[src/rtl/fifo_arb_ctrl_if.sv]
// Handshake and memory-port bundle for fifo_arb_ctrl.
// The slave side is the controller. The master side is the writers, the reader and the memory.
interface fifo_arb_ctrl_if #(
    parameter int Data_width = 8,
    parameter int Address    = 3
);
    logic                  Req0;
    logic                  Req1;
    logic [Data_width-1:0] Wdata0;
    logic [Data_width-1:0] Wdata1;
    logic                  Gnt0;
    logic                  Gnt1;
    logic                  Rreq;
    logic                  Rvalid;
    logic                  Full;
    logic                  Empty;
    logic [Address:0]      Count;
    logic [Data_width-1:0] Mem_wrdata;
    logic [Address-1:0]    Mem_wadder;
    logic                  Mem_wclken;
    logic [Address-1:0]    Mem_radder;
    logic                  Mem_rempty;

    modport slave (
        input  Req0, Req1, Wdata0, Wdata1, Rreq,
        output Gnt0, Gnt1, Rvalid, Full, Empty, Count,
               Mem_wrdata, Mem_wadder, Mem_wclken, Mem_radder, Mem_rempty
    );

    modport master (
        output Req0, Req1, Wdata0, Wdata1, Rreq,
        input  Gnt0, Gnt1, Rvalid, Full, Empty, Count,
               Mem_wrdata, Mem_wadder, Mem_wclken, Mem_radder, Mem_rempty
    );
endinterface

[src/rtl/fifo_arb_ctrl.sv]
// Two-writer round-robin FIFO controller. It owns the pointers, the occupancy count and the flags.
// It drives one external dual-port memory.
module fifo_arb_ctrl #(
    parameter int Data_width = 8,
    parameter int Depth      = 8,
    parameter int Address    = 3
) (
    input  logic              Clk,
    input  logic              Rst,
    fifo_arb_ctrl_if.slave    bus
);
    localparam logic [Address:0] DEPTH_C = (Address+1)'(Depth);

    logic [Address-1:0] wptr, rptr;
    logic [Address:0]   cnt;
    logic               last;
    logic               rvalid_q;
    logic               full, empty;
    logic               gnt0, gnt1, wr_acc, rd_acc;

    assign full  = (cnt == DEPTH_C);
    assign empty = (cnt == '0);

    // last=1 means writer 1 won most recently, so writer 0 takes the next tie
    always_comb begin
        gnt0   = 1'b0;
        gnt1   = 1'b0;
        if (!Rst && !full) begin
            gnt0 = bus.Req0 && (!bus.Req1 || last);
            gnt1 = bus.Req1 && (!bus.Req0 || !last);
        end
        wr_acc = gnt0 | gnt1;
        rd_acc = bus.Rreq && !empty && !Rst;
    end

    always_ff @(posedge Clk) begin
        if (Rst) begin
            wptr     <= '0;
            rptr     <= '0;
            cnt      <= '0;
            last     <= 1'b1;
            rvalid_q <= 1'b0;
        end else begin
            if (wr_acc) begin
                wptr <= wptr + 1'b1;
                last <= gnt1;
            end
            if (rd_acc)
                rptr <= rptr + 1'b1;
            if (wr_acc && !rd_acc)
                cnt <= cnt + 1'b1;
            else if (rd_acc && !wr_acc)
                cnt <= cnt - 1'b1;
            rvalid_q <= rd_acc;
        end
    end

    assign bus.Gnt0       = gnt0;
    assign bus.Gnt1       = gnt1;
    assign bus.Rvalid     = rvalid_q;
    assign bus.Full       = full;
    assign bus.Empty      = empty;
    assign bus.Count      = cnt;
    assign bus.Mem_wrdata = gnt1 ? bus.Wdata1 : bus.Wdata0;
    assign bus.Mem_wadder = wptr;
    assign bus.Mem_wclken = wr_acc;
    assign bus.Mem_radder = rptr;
    assign bus.Mem_rempty = !rd_acc;
endmodule

[src/flat_wrapper.sv]
// flat-port wrapper written by rule: the top's interface ports become plain ports
module fifo_arb_ctrl_flat 
#(
    parameter int Data_width = 8,
    parameter int Depth      = 8,
    parameter int Address    = 3
)
  (Clk, Rst, bus_Req0, bus_Req1, bus_Wdata0, bus_Wdata1, bus_Rreq, bus_Gnt0, bus_Gnt1, bus_Rvalid, bus_Full, bus_Empty, bus_Count, bus_Mem_wrdata, bus_Mem_wadder, bus_Mem_wclken, bus_Mem_radder, bus_Mem_rempty);
  fifo_arb_ctrl_if #(.Data_width(Data_width), .Address(Address)) bus_i ();
  input  logic Clk;
  input  logic Rst;
  input wire logic [$bits(bus_i.Req0)-1:0] bus_Req0;
  input wire logic [$bits(bus_i.Req1)-1:0] bus_Req1;
  input wire logic [$bits(bus_i.Wdata0)-1:0] bus_Wdata0;
  input wire logic [$bits(bus_i.Wdata1)-1:0] bus_Wdata1;
  input wire logic [$bits(bus_i.Rreq)-1:0] bus_Rreq;
  output wire logic [$bits(bus_i.Gnt0)-1:0] bus_Gnt0;
  output wire logic [$bits(bus_i.Gnt1)-1:0] bus_Gnt1;
  output wire logic [$bits(bus_i.Rvalid)-1:0] bus_Rvalid;
  output wire logic [$bits(bus_i.Full)-1:0] bus_Full;
  output wire logic [$bits(bus_i.Empty)-1:0] bus_Empty;
  output wire logic [$bits(bus_i.Count)-1:0] bus_Count;
  output wire logic [$bits(bus_i.Mem_wrdata)-1:0] bus_Mem_wrdata;
  output wire logic [$bits(bus_i.Mem_wadder)-1:0] bus_Mem_wadder;
  output wire logic [$bits(bus_i.Mem_wclken)-1:0] bus_Mem_wclken;
  output wire logic [$bits(bus_i.Mem_radder)-1:0] bus_Mem_radder;
  output wire logic [$bits(bus_i.Mem_rempty)-1:0] bus_Mem_rempty;
  assign bus_i.Req0 = bus_Req0;
  assign bus_i.Req1 = bus_Req1;
  assign bus_i.Wdata0 = bus_Wdata0;
  assign bus_i.Wdata1 = bus_Wdata1;
  assign bus_i.Rreq = bus_Rreq;
  assign bus_Gnt0 = bus_i.Gnt0;
  assign bus_Gnt1 = bus_i.Gnt1;
  assign bus_Rvalid = bus_i.Rvalid;
  assign bus_Full = bus_i.Full;
  assign bus_Empty = bus_i.Empty;
  assign bus_Count = bus_i.Count;
  assign bus_Mem_wrdata = bus_i.Mem_wrdata;
  assign bus_Mem_wadder = bus_i.Mem_wadder;
  assign bus_Mem_wclken = bus_i.Mem_wclken;
  assign bus_Mem_radder = bus_i.Mem_radder;
  assign bus_Mem_rempty = bus_i.Mem_rempty;
  fifo_arb_ctrl #(.Data_width(Data_width), .Depth(Depth), .Address(Address)) u_core (.Clk(Clk), .Rst(Rst), .bus(bus_i));
endmodule
[config.mk]
export PLATFORM = asap7
export DESIGN_NAME = fifo_arb_ctrl_flat
export DESIGN_NICKNAME = d
export VERILOG_FILES = /design/src/rtl/fifo_arb_ctrl_if.sv /design/src/rtl/fifo_arb_ctrl.sv /design/src/flat_wrapper.sv
export SDC_FILE = /design/constraint.sdc
export NUM_CORES = 1
export LEC_CHECK = 0
export BUFFER_PORTS_ARGS = -buffer_cell BUFx2_ASAP7_75t_R
export CORE_UTILIZATION = 46
export CORNER = WC
export CTS_CLUSTER_SIZE = 20
export DETAILED_ROUTE_END_ITERATION = 10
export PLACE_DENSITY = 0.88
export REMOVE_ABC_BUFFERS = 1
export SYNTH_ARGS = -nofsm -noshare
export SYNTH_HDL_FRONTEND = slang
export SYNTH_SLANG_ARGS = --single-unit
[constraint.sdc]
# times in ps, capacitances in fF
create_clock -name Clk -period 560 [get_ports Clk]
set_clock_uncertainty 20 [all_clocks]
set_input_delay 0 -clock Clk [delete_from_list [all_inputs] [get_ports Clk]]
set_output_delay 0 -clock Clk [all_outputs]
set_load 2 [all_outputs]
# After elaboration in Yosys (flattened, before gate mapping)
# Cells that the tools add are included.
dict set report totals {
  out_inout_bits 25
  inputBits 21
  word_cells 35
  register_bits 12
}
dict set report op_classes {
  mux 5
  n_eq_ne 1
  n_addsub 4
  bitwise 1
  reduce_logical 19
}
# operator n
set ops {}
lappend ops {{$logic_not 1->1} 8}
lappend ops {{$mux 4} 2}
lappend ops {{$mux 8} 1}
lappend ops {{$logic_and 1x1->1} 7}
lappend ops {{$add 3x1->3 const B} 2}
lappend ops {{$add 4x1->4 const B} 1}
lappend ops {{$eq 4x4->1 const B} 1}
lappend ops {{$logic_not 4->1} 1}
lappend ops {{$sub 4x1->4 const B} 1}
lappend ops {{$logic_or 1x1->1} 2}
lappend ops {{$mux 1} 2}
lappend ops {{$reduce_bool 2->1} 1}
lappend ops {{$or 1x1->1} 1}

# Longest topological paths before layout
# Gate-level depths: netlist of run 1.
dict set report logic_depth {
  depth_word 9
  ltp_mapped 10
}

# Worst setup path after synthesis of run 1
# No wires, ideal clock.
dict set report synth_path {
  path_kind {register to register}
  startpoint {reg u_core.cnt[2], in the netlist u_core.bus.Count[2]}
  endpoint {reg u_core.cnt[2], in the netlist u_core.bus.Count[2]}
  slack_ps 80.0
  t_required_ps 510.1
  arrival_time_ps 430.1
  path_stages_with_launch 11
  path_buffers 1
  path_cell_list {DFFHQNx1 > BUFx6f > AND3x1 > AO221x2 > INVx3 > NAND2x1 > FAx1 > INVx1 > NOR3x1 > OR4x1 > NAND2x1}
}
dict set report synth_between {
  elab_chain_len 8
  elab_cells_between_ends 19
  classes_between {add/sub: 2; eq/ne: 1; mux: 4; bitwise: 1; reduce/logical: 11}
}
# item line
set synth_lines {}
lappend synth_lines {{from (decl)} fifo_arb_ctrl.sv:15} ;# logic [Address:0] cnt;
lappend synth_lines {{from (signal assigned)} fifo_arb_ctrl.sv:51} ;# cnt <= cnt + 1'b1;
lappend synth_lines {{from (signal assigned)} fifo_arb_ctrl.sv:53} ;# cnt <= cnt - 1'b1;
lappend synth_lines {{$eq 4x4->1 (*)} fifo_arb_ctrl.sv:21} ;# assign full = (cnt == DEPTH_C);
lappend synth_lines {{$logic_not 1->1 (*)} fifo_arb_ctrl.sv:28} ;# if (!Rst && !full) begin
lappend synth_lines {{$logic_and 1x1->1 (*)} fifo_arb_ctrl.sv:28}
lappend synth_lines {{$mux 1} fifo_arb_ctrl.sv:28}
lappend synth_lines {{$or 1x1->1 (*)} fifo_arb_ctrl.sv:32} ;# wr_acc = gnt0 | gnt1;
lappend synth_lines {{via bus_Mem_wclken} flat_wrapper.sv:25} ;# output wire logic [$bits(bus_i.Mem_wclken)-1:0] bus_Mem_wclken;
lappend synth_lines {{$logic_not 1->1} fifo_arb_ctrl.sv:52} ;# else if (rd_acc && !wr_acc)
lappend synth_lines {{$logic_and 1x1->1} fifo_arb_ctrl.sv:52}
lappend synth_lines {{$reduce_bool 2->1 (no line)} n/a}
# Mark *: on every way through the listed nets, which the timed path passes. The rest lies on a longest branch. The select of a mux whose other input is x is not followed.
# A chain may end at the register's enable or synchronous reset.

# Worst setup path after layout of run 1
dict set report layout_path {
  startpoint {reg u_core.cnt[1], in the netlist u_core.bus.Count[1]}
  endpoint {reg u_core.cnt[2], in the netlist u_core.bus.Count[2]}
}
dict set report layout_between {
  elab_chain_len 8
  elab_cells_between_ends 19
  classes_between {add/sub: 2; eq/ne: 1; mux: 4; bitwise: 1; reduce/logical: 11}
}
# item line
set layout_lines {}
lappend layout_lines {{$eq 4x4->1} fifo_arb_ctrl.sv:21}
lappend layout_lines {{$logic_not 1->1} fifo_arb_ctrl.sv:28}
lappend layout_lines {{$logic_and 1x1->1} fifo_arb_ctrl.sv:28}
lappend layout_lines {{$mux 1} fifo_arb_ctrl.sv:28}
lappend layout_lines {{$or 1x1->1} fifo_arb_ctrl.sv:32}
lappend layout_lines {{$logic_not 1->1} fifo_arb_ctrl.sv:52}
lappend layout_lines {{$logic_and 1x1->1} fifo_arb_ctrl.sv:52}
lappend layout_lines {{$reduce_bool 2->1 (no line)} n/a}
# Parallel ways exist; a longest one is shown, timed or not. The select of a mux whose other input is x is not followed.

==> impl_results.md, run 1 <==
* WL M3 at around 120 um
* Setup Viol. Count Final at 0
* Post-synthesis average cell area at between 0.1 and 0.15 um2
* First-pass GRT wire length at 416 um
* Synthesis-stage register bit count at 12
* Max-slew headroom at 0.674
* Post-CTS Hold Fix Bufs at 4
* RSZ-0062 raised after global routing: false
* FP Rows at 18
* Die X at between 6 and 7 um
* Vias in the first global route at approximately 1100
* Crit Path Max Fanout at 6
* Critical path class: reg -> reg
* Worst path cell trace: AND3x1 -> AO221x2 -> INVx3 -> NAND2x1 -> FAx1 -> INVx1 -> NOR3x1 -> OR4x1 -> NAND2x1
* Hold crit path type: in -> reg
* Status: finished, final reports clean
* Initial core utilization at 0.476
* R2R Path Start: u_core.bus.Count[1]
* Synthesized area at roughly 11 um2
* Reg-to-reg critical path endpoint: u_core.bus.Count[2]
* Max incr delay on CP at approximately 110 ps
* TNS Setup at 0 ps
* Crit path launch type: register
* Post-synth top area share at 0.305
* CP arrival at 529 ps
* Reg clk slew, reported paths at 38 ps
* Syn-to-layout area delta at 39.2%
* Gp weighted congestion at between 0.4 and 0.5
* DR vias/cell at roughly 5.5
* DRC viols at 0
* Tcrit/Tclk final at 0.905
* R2R Setup Slk at 53 ps
* Total Wirelength at around 250 um
* Synth Flop Type: DFFHQNx1
* Final #Nets at 172
* Hold Crit Start: bus_Req0
* CP endpoint kind: register
* Largest net degree at the start of global routing at 11
* I/O pins at 46
* H-tree Lvls at 1
* Die area at 49.0 um2
* Max Slew Vio Count at 0
* Max Fclk at just under 2 GHz
* CTS buffer count at 3
* Synth unique cells at 26
* Grt ovf at 0
* Post-CTS sizing at 0
* # diodes at 0
* Root Buffer: BUFx2
* M2 wire length at between 70 and 80 um
* Pwr per Cell Area at 4950 mW/mm2
* Share of cells above drive strength 1 at 0.557
* DR pass1 iterations at 2
* Core area at 24.1 um2
* CTS tree: done
* Total number of vias at just over 1000
* R2R depth at 9
* Crit-path most repeated cell: NAND2x1
* Ys Warns at 1
* Lkg Pwr at 0.204 uW
* Iter 0 DRT Violations at 10
* Die Y at 7.00 um
* Post-synth top cells: INVx1 (19), AND2x2 (14), DFFHQNx1 (12), AO21x1 (11)
* Post-synth top area cell: DFFHQNx1
* CP Buf/Inv Count at 2
* Later-pin clock latency in the skew report at 62 ps
* Cells after Synth at 99
* Max-cap violation count at 0
* Cell family with most CP delay: simple AND/OR/NAND/NOR gates
* Routed len/inst at 1.35 um
* Sequential area share after synthesis at 0.305
* Design area at 16.0 um2
* Placed cell area at 15.4 um2
* Clock Tree Buf Depth at 2
* CTS sink cnt at 12
* Top-count cell post-synth: INVx1
* Post-CTS setup buffers at 0
* IO buf count at between 40 and 50
* Hold Path End: u_core.last
* Synth area leaders: DFFHQNx1 (30%), AND2x2 (11%), AO21x1 (8.4%)
* GRT Util Overall at 0.0640
* Post-DP HPWL at 206 um
* Slowest CP cell: DFFHQNx1
* Worst hold stages at 4
* Final hold vios at 0
* Max VDD drop at between 1.5 and 2 mV
* Slew at the pin closest to its max-slew limit at 104 ps
* CP Data Required Time at roughly 580 ps
* Post-route ant nets at 0
* Asr flop ratio synth at 0
* M4 wire len at 30 um
* Tmin final at 507 ps
state kept, by name, indices dropped and copies added, names as in the netlist:
signal	cells
u_core.bus.Mem_wadder	3
u_core.last	1
u_core.bus.Rvalid	1
u_core.bus.Count	4
u_core.bus.Mem_radder	3
worst min-delay path, delay by kind of cell:
kind	cells	cell delay, ps
and+or+nand+nor	2	56
AOI/OAI and AO/OA	1	36
buffers and inverters	1	24
power breakdown:
group / internal (uW) / switching, uW / leakage [uW]
sequential: 25.2 / 2.71 / 0.0327
clock: 6.80 / 6.96 / 0.00471
combinational: 18.4 / 18.8 / 0.166
metrics by stage:
step	power [uW]	hold slack [ps]	setup WS (ps)	instances	utilization
after floorplan	54.0	-25.2	35.1	94	-
after global placement	64.9	17.3	77.3	177	0.636
after detailed placement	65.8	17.6	61.7	177	0.636
after CTS	79.3	10.4	58.1	185	0.662
after global routing	81.7	12.5	42.1	185	0.662
final	79.1	10.8	53.4	185	0.662
layout by cell type, fill, tap and decap left out, drive strengths merged:
master | synthesis | layout
OA211 | 3 | 3
AND5 | 1 | 1
AND3 | 4 | 4
NAND2 | 5 | 5
OR4 | 1 | 1
OR3 | 4 | 4
XNOR2 | 6 | 6
OAI21 | 1 | 1
BUF | 5 | 55
FA | 1 | 1
INV | 21 | 21
AO221 | 1 | 1
NOR2 | 3 | 3
NAND3 | 1 | 1
OA21 | 1 | 1
AND4 | 1 | 1
AO21 | 11 | 11
AND2 | 14 | 14
OR2 | 1 | 1
DFFHQN | 12 | 12
AOI211 | 1 | 1
NOR3 | 1 | 1
cell type report:
class	count	area, um2
inverter	21	0.977
fill	142	8.15
timing repair buffer	51	3.72
sequential	12	3.50
multi-input combinational	61	6.42
tap	36	1.05
clock buffer	4	0.335
worst max-delay path by stage:
| stage | startpoint | endpoint | slack, ps | cells past startpoint |
|---|---|---|---|---|
| final | u_core.bus.Count[1] | u_core.bus.Count[2] | 53 | 9 |
| after global routing | u_core.bus.Count[1] | bus_Mem_wrdata[4] | 42 | 7 |
| after CTS | u_core.bus.Count[1] | u_core.bus.Count[2] | 58 | 9 |
| after detailed placement | u_core.bus.Count[1] | u_core.bus.Count[2] | 62 | 9 |
| after global placement | u_core.bus.Count[1] | u_core.bus.Count[2] | 77 | 9 |
| after floorplan | u_core.bus.Count[2] | u_core.bus.Count[2] | 35 | 8 |
routing by layer:
metal | GRT usage | share of wire | vias up
M3 | 0.133 | 0.49 | 75
M5 | 0.0345 | 0.076 | 0
M6 | 0 | 0 | 0
M7 | 0 | 0 | -
M4 | 0.0253 | 0.12 | 35
M2 | 0.120 | 0.31 | 496
M1 | - | - | 408
logic make-up (layout without fill, tap and decap cells):
kind of cell             count (synthesis)  count (layout)  synth area share
AO/OA/AOI/OAI                           18              18             0.162
XOR/XNOR                                 6               6            0.0850
adder cells (fa/ha/maj)                  1               1            0.0178
buffers and inverters                   26              76             0.137
flip-flops                              12              12             0.305
AND/OR/NAND/NOR                         36              36             0.293
Note: power is estimated with default switching activity, not from simulation.
==> run 2, diff against run 1 <==
==> constraint.sdc (replaced) <==
# times in ps, capacitances in fF
create_clock -name Clk -period 560 [get_ports Clk]
set_clock_uncertainty 20 [all_clocks]
set_input_delay 112 -clock Clk [delete_from_list [all_inputs] [get_ports Clk]]
set_output_delay 112 -clock Clk [all_outputs]
set_load 2 [all_outputs]
==> run 2 against run 1 <==
Effect of this change:
- count of clock-buffer cells in the layout did not move
- power grew 3.6%
- utilization grew 2.2 points
- cell count is 2.7% higher
- maximum frequency fell by 8.1%
- combinational power increased by 9.4%
- critical endpoint is now bus_Mem_wrdata[3]
- first-iteration DRC count is 70% higher
- design area is 3.4% higher
==> impl_results.md, run 2 (synthesis results as in run 1) <==
* Status: finished, final reports clean (unchanged)
* Post-DP HPWL at 214 um (was 206 um)
* Total number of vias at 1015 (was 1014)
* Setup Viol. Count Final at 0 (unchanged)
* CP arrival at 419 ps (was 529 ps)
* DR pass1 iterations at 4 (was 2)
* Final #Nets at 177 (was 172)
* Routed len/inst at 1.36 um (was 1.35 um)
* CTS sink cnt at 12 (unchanged)
* Max-slew headroom at 0.747 (was 0.674)
* Grt ovf at 0 (unchanged)
* Max VDD drop at 1.60 mV (was 1.62 mV)
* Pwr per Cell Area at 4960 mW/mm2 (was 4950 mW/mm2)
* Critical path class: reg -> out (was reg -> reg)
* Gp weighted congestion at 0.489 (was 0.496)
* Max Fclk at 1.81 GHz (was 1.97 GHz)
* Tmin final at 551 ps (was 507 ps)
* H-tree Lvls at 1 (unchanged)
* Iter 0 DRT Violations at 17 (was 10)
* Reg clk slew, reported paths at 37 ps (was 38 ps)
* Cells after DPL at 178 (was 177)
* Commonest cells after routing, fill and taps aside: BUFx2 (50), INVx1 (19), AND2x2 (13) (was BUFx2 (54), INVx1 (19), AND2x2 (14))
* Crit path launch type: register (unchanged)
* DR vias/cell at 5.34 (was 5.48)
* Post-route ant nets at 0 (unchanged)
* Sequential Area at 3.50 um2 (unchanged)
* Syn-to-layout area delta at 43.9% (was 39.2%)
* Slew at the pin closest to its max-slew limit at 81.1 ps (was 104 ps)
* Total Wirelength at 258 um (was 249 um)
* Hold crit path type: in -> reg (unchanged)
* GRT Util Overall at 0.0638 (was 0.0640)
* DRC viols at 0 (unchanged)
* Core Util, Final at 0.685 (was 0.662)
* # diodes at 0 (unchanged)
* Max-cap violation count at 0 (unchanged)
* Multi-input gate area at 6.49 um2 (was 6.42 um2)
* CTS buffer count at 3 (unchanged)
* Largest register FFs at 4 (unchanged)
* Non-filler cells, final at 190 (was 185)
* Root Buffer: BUFx2 (unchanged)
* Initial core utilization at 0.476 (unchanged)
* Setup ws final at 8.82 ps (was 53.4 ps)
* IO buf count at 45 (unchanged)
* Min Hold Slack at 55.1 ps (was 10.8 ps)
* Largest net degree at the start of global routing at 11 (unchanged)
* Tcrit/Tclk final at 0.984 (was 0.905)
* Later-pin clock latency in the skew report at 61 ps (was 62 ps)
* Core area at 24.1 um2 (unchanged)
* Share of cells above drive strength 1 at 0.578 (was 0.557)
* FP Rows at 18 (unchanged)
* Most common cell after layout, fill and taps aside: BUFx2 (unchanged)
* CP endpoint kind: output port (was register)
* Die area at 49.0 um2 (unchanged)
* Number of fill cells at 127 (was 142)
* RSZ-0062 raised after global routing: true (was false)
* Lkg Pwr at 0.217 uW (was 0.204 uW)
* I/O pins at 46 (unchanged)
* Clock Tree Buf Depth at 2 (unchanged)
* Vias in the first global route at 1001 (was 1079)
* Die X at 7.00 um (unchanged)
* Max Slew Vio Count at 0 (unchanged)
* CTS tree: done (unchanged)
* Crit Path Max Fanout at 5 (was 6)
* First-pass GRT wire length at 400 um (was 416 um)
* Post-CTS Hold Fix Bufs at 0 (was 4)
* Final hold vios at 0 (unchanged)
* Worst slack, placed at 56.1 ps (was 61.7 ps)
* Die Y at 7.00 um (unchanged)
* CP Data Required Time at 428 ps (was 582 ps)
[run 2: per-stage QoR]
step / area, um2 / power (uW) / setup TNS (ps)
after global routing: 16.5 / 84.9 / -33.3
after CTS: 15.8 / 79.6 / 0
after global placement: 15.4 / 65.2 / 0
after detailed placement: 15.4 / 65.8 / 0
final: 16.5 / 82.0 / 0
after floorplan: 10.9 / 54.0 / 0
[run 2: layer usage]
metal  routed length (um)  GRT usage
M2                     90      0.124
M3                    129      0.125
M4                     21     0.0261
M5                     17     0.0379
M6                      0          0
M7                      0          0
[run 2: final cells by class]
class                           count  share of cell area
Sequential cell                    12               0.212
Timing Repair inverter              1             0.00353
Multi-Input combinational cell     61               0.392
Timing Repair Buffer               55               0.250
Tap cell                           36              0.0635
Clock buffer                        4              0.0203
Inverter                           21              0.0591
[run 2: what timing repair did]
item / in CTS / in global routing
endpoints found under the setup margin: 8 / 8
resized for setup: 0 / 11
pin swaps: 0 / 5
cloned: 0 / 1
setup buffers: 1 / 6
[run 2: final timing paths]
kind	end	startpoint	cells after the start	slack, ps
worst max-delay path	bus_Mem_wrdata[3]	u_core.bus.Count[0]	7	9
worst min-delay path	u_core.bus.Mem_wadder[1]	Rst	2	55
worst max register to register	u_core.bus.Count[2]	u_core.bus.Count[0]	9	72
worst min register to register	u_core.bus.Mem_wadder[0]	u_core.bus.Mem_wadder[0]	2	79
[run 2: power breakdown]
group	switching (uW)	internal, uW	leakage (uW)
clock	6.93	6.80	0.00471
combinational	20.1	20.6	0.180
sequential	2.11	25.2	0.0327
total	29.1	52.6	0.217
[run 2: critical path, cell delays in order (launching register included)]
cell	delay (ps)
DFFHQNx1	102
AND3x2	56
AND2x4	32
OR3x1	43
INVx2	26
AND2x2	35
AO21x1	32
BUFx3	29
==> run 3, diff against run 2 <==
--- a/config.mk
+++ b/config.mk
@@ -6,11 +6,14 @@
 export NUM_CORES = 1
 export LEC_CHECK = 0
 export BUFFER_PORTS_ARGS = -buffer_cell BUFx2_ASAP7_75t_R
-export CORE_UTILIZATION = 46
+export CELL_PAD_IN_SITES_DETAIL_PLACEMENT = 1
+export CELL_PAD_IN_SITES_GLOBAL_PLACEMENT = 1
+export CORE_ASPECT_RATIO = 0.6
+export CORE_UTILIZATION = 30
 export CORNER = WC
 export CTS_CLUSTER_SIZE = 20
 export DETAILED_ROUTE_END_ITERATION = 10
-export PLACE_DENSITY = 0.88
+export PLACE_DENSITY = 0.84
 export REMOVE_ABC_BUFFERS = 1
 export SYNTH_ARGS = -nofsm -noshare
 export SYNTH_HDL_FRONTEND = slang
==> constraint.sdc (replaced) <==
# times in ps, capacitances in fF
create_clock -name Clk -period 480 [get_ports Clk]
set_clock_uncertainty 20 [all_clocks]
set_input_delay 96 -clock Clk [delete_from_list [all_inputs] [get_ports Clk]]
set_output_delay 96 -clock Clk [all_outputs]
set_load 2 [all_outputs]
==> run 3 against run 2 <==
Effect of this change:
- the flow now finishes with violations (negative setup slack)
- power increased by 24%
- sequential share of layout area fell by 1.3 points
- die area is 39% higher
- register-to-register slack worse by 92 ps
- routed wire length increased by 40%
- via count up 12%
- largest power group unchanged
==> impl_results.md, run 3 (synthesis results as in run 1) <==
* Status: finished with violations (was finished, final reports clean)
* Failing checks: negative setup slack
* R2R Path Start: u_core.bus.Count[3] (was u_core.bus.Count[0])
* Clock Tree Buf Depth at 2 (unchanged)
* Core Util, Final at 0.484 (was 0.685)
* Final hold vios at 0 (unchanged)
* # diodes at 0 (unchanged)
* Slew at the pin closest to its max-slew limit at 71.5 ps (was 81.1 ps)
* Final #Nets at 188 (was 177)
* CTS tree: done (unchanged)
* Tcrit/Tclk final at 1.08
* Max Slew Vio Count at 0 (unchanged)
* Crit path to: bus_Mem_wrdata[0] (was bus_Mem_wrdata[3])
* Syn-to-layout area delta at 53.4% (was 43.9%)
* CTS buffer count at 3 (unchanged)
* Worst Setup SP: u_core.bus.Count[2] (was u_core.bus.Count[0])
* Total Wirelength at 362 um (was 258 um)
* Die area at 67.9 um2 (was 49.0 um2)
* CP endpoint kind: output port (unchanged)
* Routed len/inst at 1.82 um (was 1.36 um)
* Vias in the first global route at 1164 (was 1001)
* Number of fill cells at 275 (was 127)
* Tmin final at 520 ps
* Die Y at 6.79 um (was 7.00 um)
* Slowest CP cell: DFFHQNx1 (unchanged)
* Lkg Pwr at 0.243 uW (was 0.217 uW)
* Initial core utilization at 0.315 (was 0.476)
* Pwr per Cell Area at 5780 mW/mm2 (was 4960 mW/mm2)
* Iter 0 DRT Violations at 2 (was 17)
* Largest register FFs at 4 (unchanged)
* H-tree Lvls at 1 (unchanged)
* Reg clk slew, reported paths at 38 ps (was 37 ps)
* Grt ovf at 0 (unchanged)
* Crit Path Max Fanout at 8 (was 5)
* GRT Util Overall at 0.0620 (was 0.0638)
* Setup ws final at -39.8 ps (was 8.82 ps)
* DRC viols at 0 (unchanged)
* Largest net degree at the start of global routing at 10 (was 11)
* First-pass GRT wire length at 523 um (was 400 um)
* R2R Setup Slk at -20 ps (was 72 ps)
* CP arrival at 404 ps (was 419 ps)
* Max-cap violation count at 0 (unchanged)
* Hold crit path type: in -> reg (unchanged)
* FP Rows at 17 (was 18)
* I/O pins at 46 (unchanged)
* Post-DP HPWL at 257 um (was 214 um)
* Reg-to-reg critical path endpoint: u_core.bus.Count[2] (unchanged)
* Post-route ant nets at 0 (unchanged)
* RSZ-0062 raised after global routing: true (unchanged)
* IO buf count at 45 (unchanged)
* Setup Viol. Count Final at 12 (was 0)
* Post-CTS Hold Fix Bufs at 0 (unchanged)
* Core area at 36.4 um2 (was 24.1 um2)
* Critical path class: reg -> out (unchanged)
* Max Fclk at 1.92 GHz
* DR vias/cell at 5.72 (was 5.34)
* Max incr delay on CP at 91 ps (was 102 ps)
* Root Buffer: BUFx2 (unchanged)
* Max-slew headroom at 0.776 (was 0.747)
* Commonest cells after routing, fill and taps aside: BUFx2 (54), INVx1 (19), AND2x2 (12), BUFx3 (12), DFFHQNx1 (12) (was BUFx2 (50), INVx1 (19), AND2x2 (13))
* CP Data Required Time at 364 ps (was 428 ps)
* Die X at 9.99 um (was 7.00 um)
* Worst path cell trace: AND3x2 -> AND2x4 -> OR3x1 -> BUFx3 -> AO21x1 -> BUFx3 (was AND3x2 -> AND2x4 -> OR3x1 -> INVx2 -> AND2x2 -> AO21x1 -> BUFx3)
* Max VDD drop at 1.19 mV (was 1.60 mV)
* Crit-path most repeated cell: BUFx3
* Total number of vias at 1139 (was 1015)
* Most common cell after layout, fill and taps aside: BUFx2 (unchanged)
* Worst slack, placed at 11.6 ps (was 56.1 ps)
* Later-pin clock latency in the skew report at 62 ps (was 61 ps)
* Share of cells above drive strength 1 at 0.612 (was 0.578)
* Gp weighted congestion at 0.536 (was 0.489)
* DR pass1 iterations at 2 (was 4)
* Crit path launch type: register (unchanged)
* CTS sink cnt at 12 (unchanged)
* R2R depth at 10 (was 9)
-- run 3: cell count changes in the layout (fill, tap and decap cells not counted) --
cell    delta
BUFx6f     +3
AND3x2     +1
AND3x1     -1
AND2x2     -1
AND2x4     +1
BUFx3      +4
BUFx2      +4
-- run 3: worst min path at each step --
stage / startpoint / endpoint / slack, ps / cells after the start
after floorplan: Rst / u_core.bus.Mem_wadder[1] / 71 / 1
after global placement: u_core.bus.Mem_radder[1] / u_core.bus.Mem_radder[1] / 78 / 1
after detailed placement: u_core.bus.Mem_radder[1] / u_core.bus.Mem_radder[1] / 79 / 1
after CTS: Rst / u_core.bus.Mem_wadder[1] / 38 / 2
after global routing: Rst / u_core.bus.Mem_wadder[1] / 41 / 2
final: Rst / u_core.bus.Mem_wadder[1] / 42 / 2
-- run 3: through the flow --
step,instance area [um2],total power (uW),cells,setup TNS [ps],hold slack (ps)
2_1_floorplan,10.9,63.0,94,-182,70.8
3_3_place_gp,15.7,77.5,181,0,78.2
3_5_place_dp,15.7,78.3,181,0,79.1
4_1_cts,16.9,99.0,192,-262,37.5
5_1_grt,17.6,105,199,-505,41.0
6_report,17.6,102,199,-365,41.7
-- run 3: cell type report --
type / count / area (um2) / share of cell area
clock buffer: 4 / 0.335 / 0.0190
sequential: 12 / 3.50 / 0.199
multi-input combinational: 61 / 6.56 / 0.372
timing repair buffer: 66 / 5.21 / 0.295
timing repair inverter: 1 / 0.0583 / 0.00331
tap: 34 / 0.991 / 0.0562
inverter: 21 / 0.977 / 0.0554
-- run 3: repair_timing --
action | CTS | global route
endpoints found under the setup margin | 11 | 12
cloned | 1 | 0
setup buffers | 6 | 8
pin swaps | 5 | 6
resized for setup | 16 | 9
-- run 3: where the power goes --
| group | leakage (uW) | total, uW | internal (uW) | switching (uW) |
|---|---|---|---|---|
| Clock | 0.00471 | 15.9 | 7.94 | 8.00 |
| Sequential | 0.0327 | 31.8 | 29.4 | 2.35 |
| Combinational | 0.206 | 54.2 | 27.8 | 26.2 |
-- run 3: critical path, delay by kind of cell, from the launching register on --
kind / cells / cell delay [ps]
AOI/OAI and AO/OA: 1 / 36
buffers and inverters: 2 / 79
DFF: 1 / 91
and+or+nand+nor: 3 / 133
-- run 3: per-layer routing --
layer	wire [um]	GRT usage
M7	0	0
M4	23	0.0222
M3	177	0.131
M2	127	0.120
M6	0	0
M5	33	0.0307
